### src/rtl/polarity_lane_arbiter.sv
// polarity_lane_arbiter: round-robin arbiter that shares one lane array
// among NREQ requesters. Each lane is a buffer or an inverter. The winner's
// word passes through the lanes into a registered valid/ready output slot.
// Optional build macro: PLA_RUNTIME_MASK_EN. It adds the cfg_load and
// cfg_mask ports and a mask register that can be loaded while IDLE.

// Single polarity lane: fixed buffer or inverter chosen at elaboration.
module pla_lane #(
    parameter bit INVERT = 1'b0
) (
    input  logic lane_in,
    output logic lane_out
);
    generate
        if (INVERT) begin : g_inv
            assign lane_out = ~lane_in;
        end else begin : g_buf
            assign lane_out = lane_in;
        end
    endgenerate
endmodule

module polarity_lane_arbiter #(
    parameter int              NREQ        = 4,
    parameter int              WIDTH       = 4,
    parameter logic [WIDTH-1:0] INVERT_MASK = 4'b1010,
    localparam int             SRCW        = $clog2(NREQ)
) (
    input  logic                  clk,
    input  logic                  rst,
    input  logic [NREQ-1:0]       req_valid,
    input  logic [NREQ*WIDTH-1:0] req_data,
    output logic [NREQ-1:0]       req_ready,
    output logic [WIDTH-1:0]      out_data,
    output logic [SRCW-1:0]       out_src,
    output logic                  out_valid,
    input  logic                  out_ready,
    output logic                  busy
`ifdef PLA_RUNTIME_MASK_EN
    ,
    input  logic                  cfg_load,
    input  logic [WIDTH-1:0]      cfg_mask
`endif
);

    typedef enum logic {
        IDLE = 1'b0,
        HOLD = 1'b1
    } state_t;

    state_t            state_q, state_d;
    logic [SRCW-1:0]   rr_ptr_q, rr_ptr_d;
    logic [WIDTH-1:0]  out_data_q, out_data_d;
    logic [SRCW-1:0]   out_src_q, out_src_d;

    logic [SRCW-1:0]   winner;
    logic              any_valid;
    logic              can_load;
    logic              fire;
    logic [WIDTH-1:0]  sel_data;
    logic [WIDTH-1:0]  lane_out;

    // Find the first valid requester at or after rr_ptr. The search wraps from NREQ-1 to 0.
    always_comb begin
        // NOTE: every variable gets a default before any branch. A path that
        // leaves a combinational output unassigned would infer a latch.
        winner    = '0;
        any_valid = 1'b0;
        for (int k = 0; k < NREQ; k++) begin
            if (!any_valid && req_valid[(int'(rr_ptr_q) + k) % NREQ]) begin
                any_valid = 1'b1;
                winner    = SRCW'((int'(rr_ptr_q) + k) % NREQ);
            end
        end
    end

    // The slot can load when it is empty or when it is being drained this cycle. Reset blocks grants.
    assign can_load = (state_q == IDLE) || out_ready;
    assign fire     = any_valid && can_load && !rst;

    // One-hot grant to the winner, raised only when the word is actually taken.
    always_comb begin
        req_ready = '0;
        if (fire) begin
            req_ready[winner] = 1'b1;
        end
    end

    // Steer the winning requester's word into the lane array.
    always_comb begin
        sel_data = req_data[winner*WIDTH +: WIDTH];
    end

`ifdef PLA_RUNTIME_MASK_EN
    logic [WIDTH-1:0] mask_q, mask_d;

    // A mask update is accepted only while IDLE, so a stream never changes polarity partway through.
    always_comb begin
        mask_d = mask_q;
        if (cfg_load && (state_q == IDLE)) begin
            mask_d = cfg_mask;
        end
    end

    // Mask register, reset to the elaboration-time polarity.
    always_ff @(posedge clk or posedge rst) begin
        if (rst) begin
            mask_q <= INVERT_MASK;
        end else begin
            mask_q <= mask_d;
        end
    end

    for (genvar i = 0; i < WIDTH; i++) begin : g_lane
        assign lane_out[i] = sel_data[i] ^ mask_q[i];
    end
`else
    for (genvar i = 0; i < WIDTH; i++) begin : g_lane
        pla_lane #(
            .INVERT (INVERT_MASK[i])
        ) u_lane (
            .lane_in  (sel_data[i]),
            .lane_out (lane_out[i])
        );
    end
`endif

    // FSM next state, output slot load and round-robin pointer advance.
    always_comb begin
        state_d    = state_q;
        out_data_d = out_data_q;
        out_src_d  = out_src_q;
        rr_ptr_d   = rr_ptr_q;
        if (fire) begin
            out_data_d = lane_out;
            out_src_d  = winner;
            rr_ptr_d   = (winner == SRCW'(NREQ - 1)) ? '0 : winner + 1'b1;
        end
        case (state_q)
            IDLE: begin
                if (fire) begin
                    state_d = HOLD;
                end
            end
            HOLD: begin
                if (out_ready && !fire) begin
                    state_d = IDLE;
                end
            end
            default: state_d = IDLE;
        endcase
    end

    // State and output-slot registers. Reset takes effect immediately and discards any held word.
    always_ff @(posedge clk or posedge rst) begin
        if (rst) begin
            state_q    <= IDLE;
            rr_ptr_q   <= '0;
            out_data_q <= '0;
            out_src_q  <= '0;
        end else begin
            // NOTE: sequential state uses non-blocking assignments. All flops
            // then sample their pre-edge values, and the order of the
            // statements does not matter.
            state_q    <= state_d;
            rr_ptr_q   <= rr_ptr_d;
            out_data_q <= out_data_d;
            out_src_q  <= out_src_d;
        end
    end

    assign out_data  = out_data_q;
    assign out_src   = out_src_q;
    assign out_valid = (state_q == HOLD);
    assign busy      = (state_q == HOLD);

endmodule
### config.mk
export PLATFORM = ihp-sg13g2
export DESIGN_NAME = polarity_lane_arbiter
export DESIGN_NICKNAME = d
export VERILOG_FILES = /design/src/rtl/polarity_lane_arbiter.sv
export SDC_FILE = /design/constraint.sdc
export NUM_CORES = 1
export LEC_CHECK = 0
export ABC_AREA = 0
export BUFFER_PORTS_ARGS = -buffer_cell sg13g2_buf_2
export CORE_AREA = 22 22 85 88
export DETAILED_ROUTE_END_ITERATION = 8
export DIE_AREA = 0 0 107 110
export GPL_TIMING_DRIVEN = 0
export PLACE_DENSITY_LB_ADDON = 0.05
export SYNTH_ARGS = -nofsm -noshare
export SYNTH_HDL_FRONTEND = slang
export SYNTH_HIERARCHICAL = 1
export SYNTH_SLANG_ARGS = --single-unit
### constraint.sdc
create_clock -name clk -period 1.5 [get_ports clk]
set_clock_uncertainty 0.2 [all_clocks]
set_input_delay 0.3 -clock clk [delete_from_list [all_inputs] [get_ports clk]]
set_output_delay 0.3 -clock clk [all_outputs]
set_load 0.01 [all_outputs]
* Word level (Yosys, flattened, before mapping)
Cells that the tools add are included.
** Word-level totals
- Output and inout bits :: 12
- Register bits after elaboration :: 9
- Memory bits (read-only) :: 0
- Logic and storage cells :: 64
- Memories :: 0
- Bits in latches :: 0
- Bits in writable memories :: 0
** Cells by class
- $lt $le $gt $ge :: 6
- Bitwise logic cells :: 6
- $mul :: 0
- Eq/ne operators :: 1
- Shift-type cells :: 1
- Add/sub/neg operators :: 4
- Mux-type cells :: 26
- Div/mod/pow operators :: 0
- Reduce and logical (&&, ||, !) cells :: 16
** Operator list (number)
- indexed part select 16 x 5 -> 4 bit :: 1
- 2-to-1 mux 1 bit :: 14
- < comparator 3 x 4 -> 1 bit, second input constant :: 3
- 2-to-1 mux 2 bit :: 5
- binary-select mux 1 bit (select 2 bit) :: 4
- logical AND 1 bit :: 7
- < comparator 2 x 3 -> 1 bit, second input constant :: 2
- OR reduction 2 bit :: 3
- logical NOT 1 bit :: 5
- adder 2 x 1 -> 2 bit, second input constant :: 2
- adder 2 bit, second input constant :: 2
- 2-to-1 mux 4 bit :: 1
- bitwise AND 1 bit, first input constant :: 3
- NOT 1 bit :: 3
- demux 1 bit (select 2 bit) :: 1
- == test 2 bit, second input constant :: 1
- greater-or-equal comparator 2 x 1 -> 1 bit, second input constant :: 1
- one-hot mux 1 bit (2 select lines) :: 1
- logical OR 1 bit :: 1

* Logic depth before layout (Yosys ltp)
Gate-level depths: netlist (run 1).
- Word-level depth :: 20
- Depth in mapped cells :: 7

* Cells and area by module
Netlist (run 1), hierarchy kept.
** Modules (own cells, without submodules)
- polarity_lane_arbiter :: sequential area each 440.9 um2, cells each 54, area each 1010.6 um2, times used 1
- pla_lane :: sequential area each 0.0 um2, cells each 1, area each 7.3 um2, times used 4

* Least setup slack after synthesis (run 1)
OpenSTA, ideal clock, no wires.
- Path type :: in2reg
- Start :: input req_valid[0]
- End :: register out_data_q[0], in the netlist out_data[0]
- Stages :: 6
- Data arrival time :: 1.089 ns
- Slack :: 0.089 ns
- Buffers on the path :: 2
- Setup time :: 0.122 ns
- Required time :: 1.178 ns
- Path through :: mux2_1 -> a221oi_1 -> buf_4 -> mux4_1 -> buf_1 -> mux2_1
** RTL lines
- start, declared :: RTL line 31 : input logic [NREQ-1:0] req_valid,
- binary-select mux 1 bit (select 2 bit) :: RTL line 70 : if (!any_valid && req_valid[(int'(rr_ptr_q) + k) % NREQ]) begin
- 2-to-1 mux 1 bit (implied by the code) :: RTL line 70
- 2-to-1 mux 1 bit :: RTL line 70
- logical NOT 1 bit :: RTL line 70
- logical AND 1 bit :: RTL line 70
- 2-to-1 mux 1 bit :: RTL line 70
- logical NOT 1 bit :: RTL line 70
- logical AND 1 bit :: RTL line 70
- 2-to-1 mux 1 bit :: RTL line 70
- logical NOT 1 bit :: RTL line 70
- logical AND 1 bit :: RTL line 70
- 2-to-1 mux 2 bit * :: RTL line 70
- indexed part select 16 x 5 -> 4 bit * :: RTL line 91 : sel_data = req_data[winner*WIDTH +: WIDTH];
- named net sel_data[0] :: RTL line 60 : logic [WIDTH-1:0] sel_data;
- end signal, assigned :: RTL line 167 : out_data_q <= out_data_d;
- end, declared :: RTL line 53 : logic [WIDTH-1:0] out_data_q, out_data_d;
Mark *: on every way through the listed nets, which the timed path passes. The rest lies on a longest branch. The select of a mux whose other input is x is not followed.
A chain may end at the register's enable or synchronous reset.

* Worst setup path in the final report (run 1)
- Start :: register rr_ptr_q[1]
- End :: register out_data_q[0], in the netlist out_data[0]
** RTL lines
- start, declared :: RTL line 52 : logic [SRCW-1:0] rr_ptr_q, rr_ptr_d;
- start signal, assigned :: RTL line 166 : rr_ptr_q <= rr_ptr_d;
- adder 2 x 1 -> 2 bit or binary-select mux 1 bit (select 2 bit) (tied branches) :: RTL line 70, 72
- binary-select mux 1 bit (select 2 bit) or 2-to-1 mux 1 bit (tied branches) :: RTL line 70
- 2-to-1 mux 1 bit (implied by the code) :: RTL line 70
- 2-to-1 mux 1 bit (implied by the code) or logical NOT 1 bit (tied branches) :: RTL line 70
- logical AND 1 bit :: RTL line 70
- 2-to-1 mux 1 bit :: RTL line 70
- logical NOT 1 bit :: RTL line 70
- logical AND 1 bit :: RTL line 70
- 2-to-1 mux 1 bit :: RTL line 70
- logical NOT 1 bit :: RTL line 70
- logical AND 1 bit :: RTL line 70
- 2-to-1 mux 2 bit * :: RTL line 70
- indexed part select 16 x 5 -> 4 bit * :: RTL line 91
- named net sel_data[0] :: RTL line 60
Marked as above.

==> flow_results.org, run 1 <==
** Clock network
- Total number of H-tree levels :: 1
- The clock passes through at most 2 buffers.
- Clock tree from TritonCTS :: built
- The clock reaches the later pin of the worst-skew pair after 0.16 ns.
- Number of clock buffers inserted by TritonCTS :: 3
- Clock-pin slew was measured on the worst setup and hold paths at around 0.06 ns.
- Clock sink total :: 9
- The root buffer cell chosen for the clock tree is sg13g2_buf_2.
- Hold buffer count at cts :: 0

** Pwr
- Net switching is 24.6% of the power.
- For this design the ratio of total power to cell area is 614 nW/um^2.
- Sequential cells burn roughly 48% of the power.
- In this run the static leakage power is 161 nW.
- Proportion of power drawn by the clock network :: 9.8%
- IR analysis of the VDD net gives a maximum drop of 3.11 mV.
- Switching component of the power :: 0.240 mW
- Combinational cells account for 42.4% of the total power.
- Internal power of the cells :: 0.736 mW

** Critical path
- The slowest stage of the critical path belongs to the cell sg13g2_dfrbpq_2.
- Register-to-Register Path Depth :: 8
- At the worst endpoint, the arrival time is 1.41 ns.
- Grouping stages by cell kind, the critical path spends the most delay in multiplexers.
- Crit path launch :: rr_ptr_q[1]
- For the worst setup path, the data required time is 1.35 ns.
- Together, buffers and inverters on the worst path number 4.
- In this run the critical register-to-register path is launched from rr_ptr_q[1].
- In this run the worst path has a maximum fanout of 6.
- End of the worst register-to-register path :: out_data[0]
- The critical path crosses 8 cells after its start point.
- The critical path goes through mux2_1 -> a221oi_1 -> buf_4 -> buf_1 -> buf_8 -> buf_8 -> mux4_1 -> mux2_1.
- Startpoint types :: flop
- Crit end category :: flop
- Delay of the slowest cell on the worst path :: 0.22 ns
- The critical path ends at out_data[0].
- Minimum setup slack among reg-to-reg paths :: -0.06 ns
- CP Class :: reg -> reg

** Timing
- Unrepaired setup endpoints after global routing :: yes
- Max Fclk :: 640 MHz
- Across all setup checks in the final design, the least slack found is -0.0628 ns.
- Final Hold Viols :: 0
- Final Cycle Share :: 104%
- Max-fanout violation count :: 0
- Setup total negative slack on the finished layout was measured at -0.424 ns.
- Measured against its own limit, the worst slew margin works out to between 90% and 100%.
- The number of slew-limit violations in the final report came to 0.
- After layout, the minimum clock period comes to 1.56 ns.
- Slew at the pin with the worst max-slew slack :: 0.230 ns
- Final setup violation count :: 9

** GRT
- The number of global-route vias before repair was about 560.
- Antenna violations before repair :: 0
- Total routing resource utilization after global routing :: under 10%
- The first global-routing pass estimated 4020 um of wire.
- Total congestion overflow after global routing :: 0
- Entering global routing, the biggest net connects 9 pins.

** Layout
- Fin cells :: roughly 110
- Count of nets after finishing :: 137
- Fill cells in the final layout number 270.
- Area of combinational cells with multiple inputs :: approximately 520 um^2
- The area growth from synthesis to layout is 52.9%.
- FF+latch area :: 443 um^2
- In the final layout, the share of cells above drive strength 1 is 47.8%.
- 0 antenna diodes ended up in the layout.
- Design Area, Final :: 1590 um^2

** Routing
- The routed layout has 542 vias.
- For this block, the initial DRC count from the detailed router was 14.
- Avg WL per Cell :: 23.9 um
- Iteration count of the initial detailed-routing pass :: 4
- For this run, design rule violations remaining after detail routing come to 0.
- Wires add up to 2700 um.
- In the routed layout, each cell is associated on average with a via count of between 4 and 5.
- Antenna-violating nets left :: 0

** Synthesis
- Sequential fraction of the synthesis area :: approximately 42%
- Post-Synthesis Cell Area :: 1040 um^2
- Summed over its instances, the top area cell type makes up 42.4% of the synthesized netlist area.
- Summed over all instances, the cell type with the most area after synthesis is sg13g2_dfrbpq_1.
- Syn Area/Cell :: 17.9 um^2
- By count the netlist is led by sg13g2_dfrbpq_1, sg13g2_nor2_1, sg13g2_inv_1, sg13g2_mux2_1, sg13g2_a21oi_1.
- Main area contributors after synthesis :: sg13g2_dfrbpq_1, sg13g2_mux4_1, sg13g2_mux2_1
- Counting distinct cell types in the post-synthesis netlist gives 17.
- Number of nets produced by synthesis :: ~80
- Most used DFF post-synth :: sg13g2_dfrbpq_1
- After synthesis the netlist holds a flip-flop and latch count of 9.
- Yosys warnings :: 7
- Gate Count Post-Synth :: 58
- Most frequently used cell type in the post-synthesis netlist :: sg13g2_dfrbpq_1

** Status
- Violations in the final reports :: setup timing
- The flow ran to the end, but the final reports show violations.

** Placed design
- Timing analysis after detailed placement gives a worst setup slack of -0.264 ns.
- The count of buffers added on input and output ports is 34.
- Summing all placed instances gives a cell area of 1370 um^2.
- DPL Wire Length :: between 2000 and 2500 um
- Global placer's final weighted congestion :: about 0.49
- Counting tap cells, the placed design contains a total of 95 instances.

** Floorplan
- Core box area :: 4040 um^2
- Count of inserted tapcells :: 0
- Once the floorplan was initialized, standard cells occupied 25.7% of the core.
- From left edge to right edge, the die measures 107 um.
- Number of rows in the core area :: 17
- Io pins :: 35
- The floorplan step defined a die boundary enclosing 11800 um^2.
- Height of the die :: 110 um

** Worst hold path
- The worst hold path belongs to the class in -> reg.
- Worst hold path depth :: 2

** Run
- Max-capacitance violation count :: 0
==> flip-flops by register name, summed over array words and instances, names as in the netlist <==
signal    count
busy          1
out_src       2
rr_ptr_q      2
out_data      4
==> per-stage QoR <==
stage	hold WS (ns)	util (%)	power (mW)
after global routing	0.0799	39.3	1.04
final	0.0853	39.3	0.977
after CTS	0.0790	37.6	0.947
after floorplan	0.0890	-	0.688
after global placement	0.0939	33.4	0.806
after detailed placement	0.0960	33.9	0.813
==> area by class of cell <==
class | instances | share of cell area [%]
multi-input cells | 36 | 33.0
repair buffers | 52 | 31.4
flip-flops and latches | 9 | 27.9
inverters | 8 | 2.97
plain buffers | 4 | 2.74
clock buffers | 3 | 1.71
clock inverters | 1 | 0.342
==> cell usage in the layout, fill, tap and decap left out, drive strengths merged <==
cell and n:
mux4 4, a221oi 1, xnor2 1, mux2 6, and2 2, nand2b 4, buf 59, a21oi 6
nor4 1, dfrbpq 9, nor2 7, nand2 1, inv 9, o21ai 3
==> power by group through the flow <==
stage / combinational [mW] / sequential (mW) / clock [mW]
finish: 0.414 / 0.467 / 0.0957
global route: 0.451 / 0.475 / 0.112
floorplan: 0.209 / 0.479 / 0
CTS: 0.376 / 0.471 / 0.101
global placement: 0.333 / 0.472 / 0
detailed placement: 0.340 / 0.473 / 0
==> worst min-delay path by stage <==
stage                startpoint          end  slack (ns)
floorplan           rr_ptr_q[0]  rr_ptr_q[0]        0.09
global placement     out_src[0]   out_src[0]        0.09
detailed placement   out_src[0]   out_src[0]         0.1
CTS                         rst         busy        0.08
global route                rst         busy        0.08
finish                      rst         busy        0.09
==> cells by family after synthesis <==
logic type	Yosys count	synth area share, %
xor+xnor	1	1.40
simple gates	15	11.9
flops	9	42.4
buf+inv	13	9.42
compound gates	10	9.77
mux	10	25.1
==> worst register-to-register path: cells and delay by family, from the launching register on <==
kind	cells	stage delay, ns
mux	3	0.50
buf+inv	4	0.37
flops	1	0.22
compound gates	1	0.16
==> timing repair <==
item / in CTS / in global routing
pin swaps: 4 / 2
resized for setup: 11 / 6
setup endpoints to repair: 7 / 9
cloned: 0 / 0
setup buffers: 9 / 7
==> metal layers <==
metal	global-route usage, %	wire [um]	vias up
Metal1	-	-	318
Metal2	8.62	1590	220
Metal3	5.10	1100	4
Metal4	0	5	0
Metal5	0	0	-
Note: power is estimated with default switching activity, not from simulation.
==> run 2, diff against run 1 <==
- SYNTH_HIERARCHICAL: 1 -> default
==> run 2 against run 1 <==
The flow still finishes with violations (setup timing). Design area is 8.0% higher. Final cell count is 8.8% higher. Area after synthesis is 2.6% higher. Flip-flop and latch count stayed put. Sequential power is 3% higher. Largest cell class unchanged.
==> flow_results.org, run 2 <==
** Status
- Outcome :: finished, violations left
- Violations in the final reports :: setup timing

** Synthesis
- The proportion of synthesized area in mux cells is 17.7% (-7.4 points).
- Main area contributors after synthesis :: sg13g2_dfrbpq_1, sg13g2_mux4_1, sg13g2_a21oi_1
- The instance count of the mapped netlist is 60 (+3.4%).
- The synthesized-area fraction occupied by ao, oa, aoi and oai cells is 15.5% (+5.7 points).
- The number of library cell types mapped by synthesis is 23 (+6).
- In the synthesized netlist the dominant register cell turns out to be sg13g2_dfrbpq_1.
- Synth Register Bits :: 9 (unchanged)
- By instance count, the leading cell after synthesis is sg13g2_dfrbpq_1.
- Xor and xnor area share after synthesis :: 1.36% (-0.036 points)
- In the synthesized netlist, the cells that appear most often are sg13g2_dfrbpq_1, sg13g2_inv_1, sg13g2_a21oi_1, sg13g2_nor2_1.
- After synthesis, the largest family of logic cells by area is multiplexers.
- Yosys warnings :: 1 (-6)
- Share of Yosys cell area claimed by the top area cell type :: 41.3% (-1.1 points)
- Sequential fraction of the synthesis area :: 41.3% (-1.1 points)
- The total standard cell area after synthesis came to 1070 um^2 (+2.6%).
- The simple-gate area share of the yosys netlist is 13.1% (+1.2 points).
- The net count of the mapped netlist came to 83 (+2.5%).
- The synthesized design spends more area on one cell type than any other, namely sg13g2_dfrbpq_1.
- The mean instance size in the synthesized netlist came to 17.8 um^2 (-0.80%).

** Pwr
- Fraction of power consumed by sequential logic :: 44.1% (-3.7 points)
- The leakage power of the design came to 153 nW (-4.8%).
- Switching component of the power :: 0.289 mW (+20%)
- Peak VDD IR :: 3.52 mV (+13%)
- Net switching fraction of the power :: 26.5% (+1.9 points)
- The internal cell power was 0.801 mW (+8.8%).
- The power density of the placed cells is 635 nW/um^2 (+3.4%).
- The proportion of power drawn by combinational gates is 46.9% (+4.5 points).
- The share of power burned in the clock network is 9.0% (-0.8 points).

** Timing
- The max-fanout violation count was 0 (unchanged).
- Setup TNS :: -0.0201 ns (+0.404 ns)
- The final worst-path cycle share came to 101% (-3.4 points).
- Final min period :: 1.51 ns (-0.0508 ns)
- Final WS setup :: -0.0120 ns (+0.0508 ns)
- The hold violation count in the final report is 0 (unchanged).
- Final setup violation count :: 3 (-6)
- Max Fclk :: 661 MHz (+3.4%)
- Setup repair after global routing could not meet its margin everywhere.
- The number of slew-limit violations in the final report was 0 (unchanged).
- The relative slew slack came to 90.8% (about the same).
- The slew of the pin with the lowest slew margin is 0.231 ns (+0.000783 ns).

** Placed design
- I/O Buffers :: 34 (unchanged)
- DPL Wire Length :: 2250 um (+2.0%)
- The placement-stage cell area was 1400 um^2 (+2.0%).
- Minimum setup slack after placement :: -0.237 ns (+0.0272 ns)
- Global placer's final weighted congestion :: 0.542 (+12%)

** Layout
- Leaving out fill and tap cells, the most frequent cells in the layout are sg13g2_buf_2, sg13g2_buf_1, sg13g2_inv_1, sg13g2_dfrbpq_1.
- The number of flip-flops under the largest register name was 4 (unchanged).
- Design Area, Final :: 1720 um^2 (+8.0%)
- Filler Cell Count :: 278 (+3.0%)
- Count of nets after finishing :: 147 (+7.3%)
- Share of final-layout standard cells stronger than drive strength 1 :: 43.9% (-3.9 points)
- The library cell used most frequently in the layout, excluding fill and tap cells, is sg13g2_buf_2.
- Number of inserted diodes :: 0 (unchanged)
- The area growth from synthesis to layout is 60.9%.

** Floorplan
- Io pins :: 35 (unchanged)
- The initial core utilization is 26.4% (+0.67 points).
- The number of tap cells added at floorplan was 0 (unchanged).
- Die span in x :: 107 um (unchanged)
- The total number of placement rows came to 17 (unchanged).
- Core box area :: 4040 um^2 (unchanged)
- Die ar. :: 11800 um^2 (unchanged)
- The vertical extent of the die is 110 um (unchanged).

** Critical path
- The data arrival time of the critical path came to 1.01 ns (-0.40 ns).
- The data required time of the worst path came to 1.00 ns (-0.35 ns).
- The worst setup path is launched from an input port.
- Critical-path cell with the highest stage delay :: sg13g2_nor4_2
- Most frequent CP cell :: sg13g2_buf_2
- The startpoint identified for the worst register-to-register timing path is rr_ptr_q[0].
- CP Class :: in -> out
- Minimum setup slack among reg-to-reg paths :: 0.08 ns (+0.14 ns)
- Worst Path Max Fanout :: 8 (+2)
- Family with the most delay on the worst path :: simple AND/OR/NAND/NOR gates
- The biggest cell delay along the critical path came to 0.16 ns (-0.06 ns).
- Traced cell by cell, the critical path runs through buf_2 -> nor4_2 -> nor2_1 -> and2_1 -> buf_8 -> and3_1 -> buf_2.
- The count of buffer and inverter cells on the critical path is 3 (-1).
- In this run the critical register-to-register path is captured at out_data[3].
- Crit end category :: primary output
- The worst reg-to-reg path cell count came to 9 (+1).

** Clock network
- The source-to-sink clock delay at the later pin of the worst-skew pair was 0.16 ns (about the same).
- Total number of H-tree levels :: 1 (unchanged)
- The number of buffers inserted by hold repair at cts is 0 (unchanged).
- TritonCTS built the clock tree.
- Clock tree synthesis selected as its root buffer the cell sg13g2_buf_2.
- Clock transition time at the flip-flop clock pins of the worst setup and hold paths :: 0.06 ns (about the same)
- The count of clock tree sinks was 9 (unchanged).
- Maximum clock insertion buffer count :: 2 (unchanged)
- Number of clock buffers inserted by TritonCTS :: 3 (unchanged)

** GRT
- The overall overflow remaining after global route is 0 (unchanged).
- Vias in the first global route :: 734 (+31%)
- The wire length of the first global-routing pass came to 4780 um (+19%).
- The pin count of the biggest net entering global routing came to 9 (unchanged).
- Total routing resource utilization after global routing :: 3.83% (+0.49 points)
- Antenna violations before repair :: 0 (unchanged)

** Routing
- The detailed-route via count was 621 (+15%).
- Avg WL per Cell :: 24.2 um (+1.4%)
- The number of remaining DRC errors is 0 (unchanged).
- The number of vias per cell after detailed routing is 5.05 (+5.3%).
- The number of nets still failing antenna checks after routing is 0 (unchanged).
- Final Routed Wirelength :: 2980 um (+10%)
- Starting DRC count in detailed routing :: 14 (unchanged)
- The detailed-routing iteration count for the pre-antenna-repair pass was 3 (-1).

** Worst hold path
- Critical hold path startpoint :: out_data[0]
- Worst hold path endpoint :: out_data[0]
- Worst hold path depth :: 2 (unchanged)
- Min-Delay Path Class :: reg -> reg

** Run
- The number of max-cap violations came to 0 (unchanged).
run 2: cell types whose count changed after synthesis, moves of 2 or more:
cell	change
sg13g2_nor3_1	+2
sg13g2_nor2_1	-2
sg13g2_and3_1	+2
sg13g2_buf_1	-2
sg13g2_nand2b_1	-2
sg13g2_nand2_1	+2
sg13g2_mux2_1	-4
sg13g2_a21o_1	+2
run 2: metal layers:
layer	track usage [%]	up-vias	routed length (um)
Metal1	-	347	-
Metal2	9.31	270	1630
Metal3	6.31	4	1340
Metal4	0	0	10
Metal5	0	-	0
run 2: worst max path at each step:
stage	to	from	cells past startpoint
floorplan	req_ready[0]	req_valid[0]	5
global placement	req_ready[2]	req_valid[0]	7
finish	req_ready[0]	req_valid[3]	7
global route	req_ready[1]	rr_ptr_q[0]	7
CTS	req_ready[1]	rr_ptr_q[0]	7
detailed placement	req_ready[2]	req_valid[0]	8
run 2: cells by family (layout without fill, tap and decap cells):
logic type                count (synthesis)  in the layout
DFF                                       9              9
and+or+nand+nor                          16             16
AOI/OAI and AO/OA                        15             15
xor gates and xnor gates                  1              1
buffers and inverters                    13             76
muxes                                     6              6
run 2: through the flow:
stage	total power, mW	hold slack [ns]	util (%)	instances
2_1_floorplan	0.735	0.0874	-	60
3_3_place_gp	0.864	0.0784	34.0	94
3_5_place_dp	0.873	0.0861	34.6	97
4_1_cts	1.10	0.0906	42.8	126
5_1_grt	1.16	0.106	42.5	123
6_report	1.09	0.0965	42.5	123
run 2: worst register-to-register path: stages, from the launching register on:
cell and delay, ns:
sg13g2_dfrbpq_2 0.22, sg13g2_inv_8 0.03, sg13g2_a221oi_1 0.07, sg13g2_o21ai_1 0.12, sg13g2_buf_4 0.13, sg13g2_buf_16 0.07, sg13g2_buf_1 0.07, sg13g2_buf_1 0.09
sg13g2_mux4_1 0.22, sg13g2_a21oi_1 0.07
run 2: power by group through the flow:
stage | combinational (mW) | sequential, mW | clock (mW)
floorplan | 0.246 | 0.489 | 0
CTS | 0.519 | 0.483 | 0.100
detailed placement | 0.389 | 0.484 | 0
global route | 0.558 | 0.490 | 0.108
finish | 0.511 | 0.481 | 0.0980
global placement | 0.381 | 0.483 | 0
run 2: layout make-up:
cell class                 count  area, um^2  area share [%]
multi-input combinational     38         533            31.1
inverter                       9        68.9            4.02
buffer                         3        45.4            2.64
timing repair buffer          60         591            34.5
clock inverter                 1        5.44           0.317
clock buffer                   3        27.2            1.59
sequential                     9         445            25.9
run 2: what timing repair did:
item | CTS | global route
pin swaps | 10 | 3
setup buffers | 26 | 0
resized for setup | 17 | 3
setup endpoints to repair | 4 | 6
==> run 3, diff against run 2 <==
- SKIP_LAST_GASP: default -> 1
- SLEW_MARGIN: default -> 20
==> run 3 against run 2 <==
The flow still finishes with violations (setup timing). Global-route usage unchanged. Clock-buffer cell count unchanged. Wire length decreased by 0.44%. Design area decreased by 1.3%. Die area unchanged. Critical path type is now reg -> out. Critical endpoint is now req_ready[3]. Largest cell class unchanged. Largest power group unchanged. Highest routed layer unchanged.
==> flow_results.org, run 3 (same netlist as run 2, synthesis figures left out) <==
** Routing
- The number of remaining DRC errors is 0 (unchanged).
- Iteration count of the initial detailed-routing pass :: 2 (-1)
- Final Routed Wirelength :: 2970 um (-0.44%)
- The number of vias per cell after detailed routing came to 4.98 (-1.3%).
- Avg WL per Cell :: 24.1 um (-0.44%)
- Vias after detailed routing :: 613 (-1.3%)
- Antenna-violating nets left :: 0 (unchanged)
- The violation count after the first detailed-route iteration is 19 (+5).

** Critical path
- STA classifies the critical path endpoint as a primary output.
- CP Class :: reg -> out
- Worst endpoint data arrival time :: 1.01 ns (about the same)
- The data required time of the worst path is 1.00 ns (about the same).
- The worst setup path is launched from a flop.
- The setup slack on the worst flop-to-flop path was 0.09 ns (about the same).
- Worst Path Max Fanout :: 5 (-3)

** Layout
- The final standard cell area without fillers came to 1690 um^2 (-1.3%).
- The library cell used most frequently in the layout, excluding fill and tap cells, is sg13g2_buf_2.
- Area Growth Syn to Fin :: 58.8%
- Count of nets after finishing :: 147 (unchanged)
- In the layout the commonest cells are sg13g2_buf_2, sg13g2_buf_1, sg13g2_inv_1, sg13g2_dfrbpq_1.
- The non-filler instance count after layout came to 123 (unchanged).
- The number of flip-flops under the largest register name is 4 (unchanged).
- The share of cells above drive strength 1 is 42.3% (-1.6 points).
- The antenna diode instance count was 0 (unchanged).

** Timing
- Number of slew-limit violations in the final report :: 0 (unchanged)
- The setup total negative slack is -0.0247 ns (-0.00459 ns).
- The hold violation count in the final report came to 0 (unchanged).
- The max-fanout violation count is 0 (unchanged).
- Relative slew slack :: 90.7% (about the same)
- The least setup slack across all paths after layout came to -0.0117 ns (+0.000308 ns).
- The slew of the pin with the lowest slew margin is 0.232 ns (+0.00117 ns).
- Final min period :: 1.51 ns (-0.000308 ns)
- Post-Route Hold Slack :: 0.0964 ns (-0.0000987 ns)
- The setup violation total in the final timing report is 3 (unchanged).
- The maximum clock frequency is 662 MHz (about the same).
- Setup repair after global routing could not meet its margin everywhere.
- The final worst-path cycle share was 101% (about the same).

** Floorplan
- The area of the die is 11800 um^2 (unchanged).
- The core box area is 4040 um^2 (unchanged).
- The vertical extent of the die is 110 um (unchanged).
- Number of rows in the core area :: 17 (unchanged)
- The number of top-level pins is 35 (unchanged).
- Initial Utilization :: 26.4% (unchanged)
- The die width was 107 um (unchanged).
- Count of inserted tapcells :: 0 (unchanged)

** Placed design
- The pre-CTS setup slack is -0.237 ns (unchanged).
- Number of cells after detailed placement :: 97 (unchanged)
- The detailed placement HPWL came to 2250 um (unchanged).
- I/O Buffers :: 34 (unchanged)
- The placement-stage cell area was 1400 um^2 (unchanged).
- Global placer's final weighted congestion :: 0.542 (unchanged)

** Clock network
- In this run the clock root is driven by a sg13g2_buf_2.
- TritonCTS built the clock tree.
- Clock insertion delay at the later pin of the skew report :: 0.16 ns (about the same)
- Total number of H-tree levels :: 1 (unchanged)
- The number of buffers inserted by hold repair at cts was 0 (unchanged).
- The number of buffers on the longest clock path is 2 (unchanged).
- Number of clock buffers inserted by TritonCTS :: 3 (unchanged)
- The clock slew at the register clock pins of the worst setup and hold paths is 0.06 ns (about the same).
- The count of clock tree sinks was 9 (unchanged).

** Worst hold path
- The tightest min-delay check is of the reg -> reg type.

** GRT
- The overall overflow remaining after global route came to 0 (unchanged).
- The pin count of the biggest net entering global routing was 9 (unchanged).
- The initial antenna violation count was 0 (unchanged).
- The wire length of the first global-routing pass came to 4780 um (unchanged).
- Total routing resource utilization after global routing :: 3.83% (unchanged)
- Vias in the first global route :: 734 (unchanged)

** Pwr
- The highest ir drop seen on vdd came to 3.52 mV (about the same).
- Total power divided by cell area :: 642 nW/um^2 (+1.0%)
- The leakage power of the design was 154 nW (+0.51%).

** Status
- The final reports fail on setup timing.
- Outcome :: finished, violations left

** Run
- The number of max-cap violations came to 0 (unchanged).
## run 3: layout make-up
type	instances	area [um^2]
clock buffers	3	27.2
fillers	278	2350
plain buffers	3	45.4
multi-input cells	38	533
repair buffers	60	573
clock inverters	1	5.44
inverters	9	65.3
flip-flops and latches	9	445
## run 3: power by group
| part | internal [mW] | switching [mW] |
|---|---|---|
| Combinational | 0.317 | 0.192 |
| Sequential | 0.440 | 0.0411 |
| Clock | 0.0418 | 0.0555 |
## run 3: per-layer routing
| layer | up-vias | GRT usage [%] | routed length [um] |
|---|---|---|---|
| Metal2 | 263 | 9.31 | 1650 |
| Metal3 | 4 | 6.31 | 1310 |
| Metal4 | 0 | 0 | 7 |
| Metal5 | - | 0 | 0 |
| Metal1 | 346 | - | - |
## run 3: path summary, 6_finish.rpt
kind	startpoint	depth (start not counted)	to
max in group asynchronous	rst	3	out_data[3]
worst min-delay path	out_data[0]	2	out_data[0]
worst min register to register	out_data[0]	2	out_data[0]
worst max register to register	rr_ptr_q[0]	8	out_data[0]
worst max-delay path	rr_ptr_q[0]	7	req_ready[3]
min in group asynchronous	rst	2	out_src[1]
## run 3: stage by stage
step	power (mW)	util, %
finish	1.09	41.9
global route	1.16	41.9
CTS	1.10	42.5
detailed placement	0.873	34.6
global placement	0.864	34.0
floorplan	0.735	-
## run 3: critical path: stages (launching register included)
cell and delay, ns:
sg13g2_dfrbpq_2 0.23, sg13g2_inv_8 0.03, sg13g2_a221oi_1 0.13, sg13g2_o21ai_1 0.10, sg13g2_buf_4 0.10, sg13g2_buf_16 0.08, sg13g2_nor3_2 0.08, sg13g2_buf_2 0.10
## run 3: timing repair
item,4_1_cts,5_1_grt
endpoints found under the setup margin,4,6
setup buffers,26,1
pin swaps,10,2
resized for setup,16,0
gates cloned,0,0
hold endpoints to repair,0,0
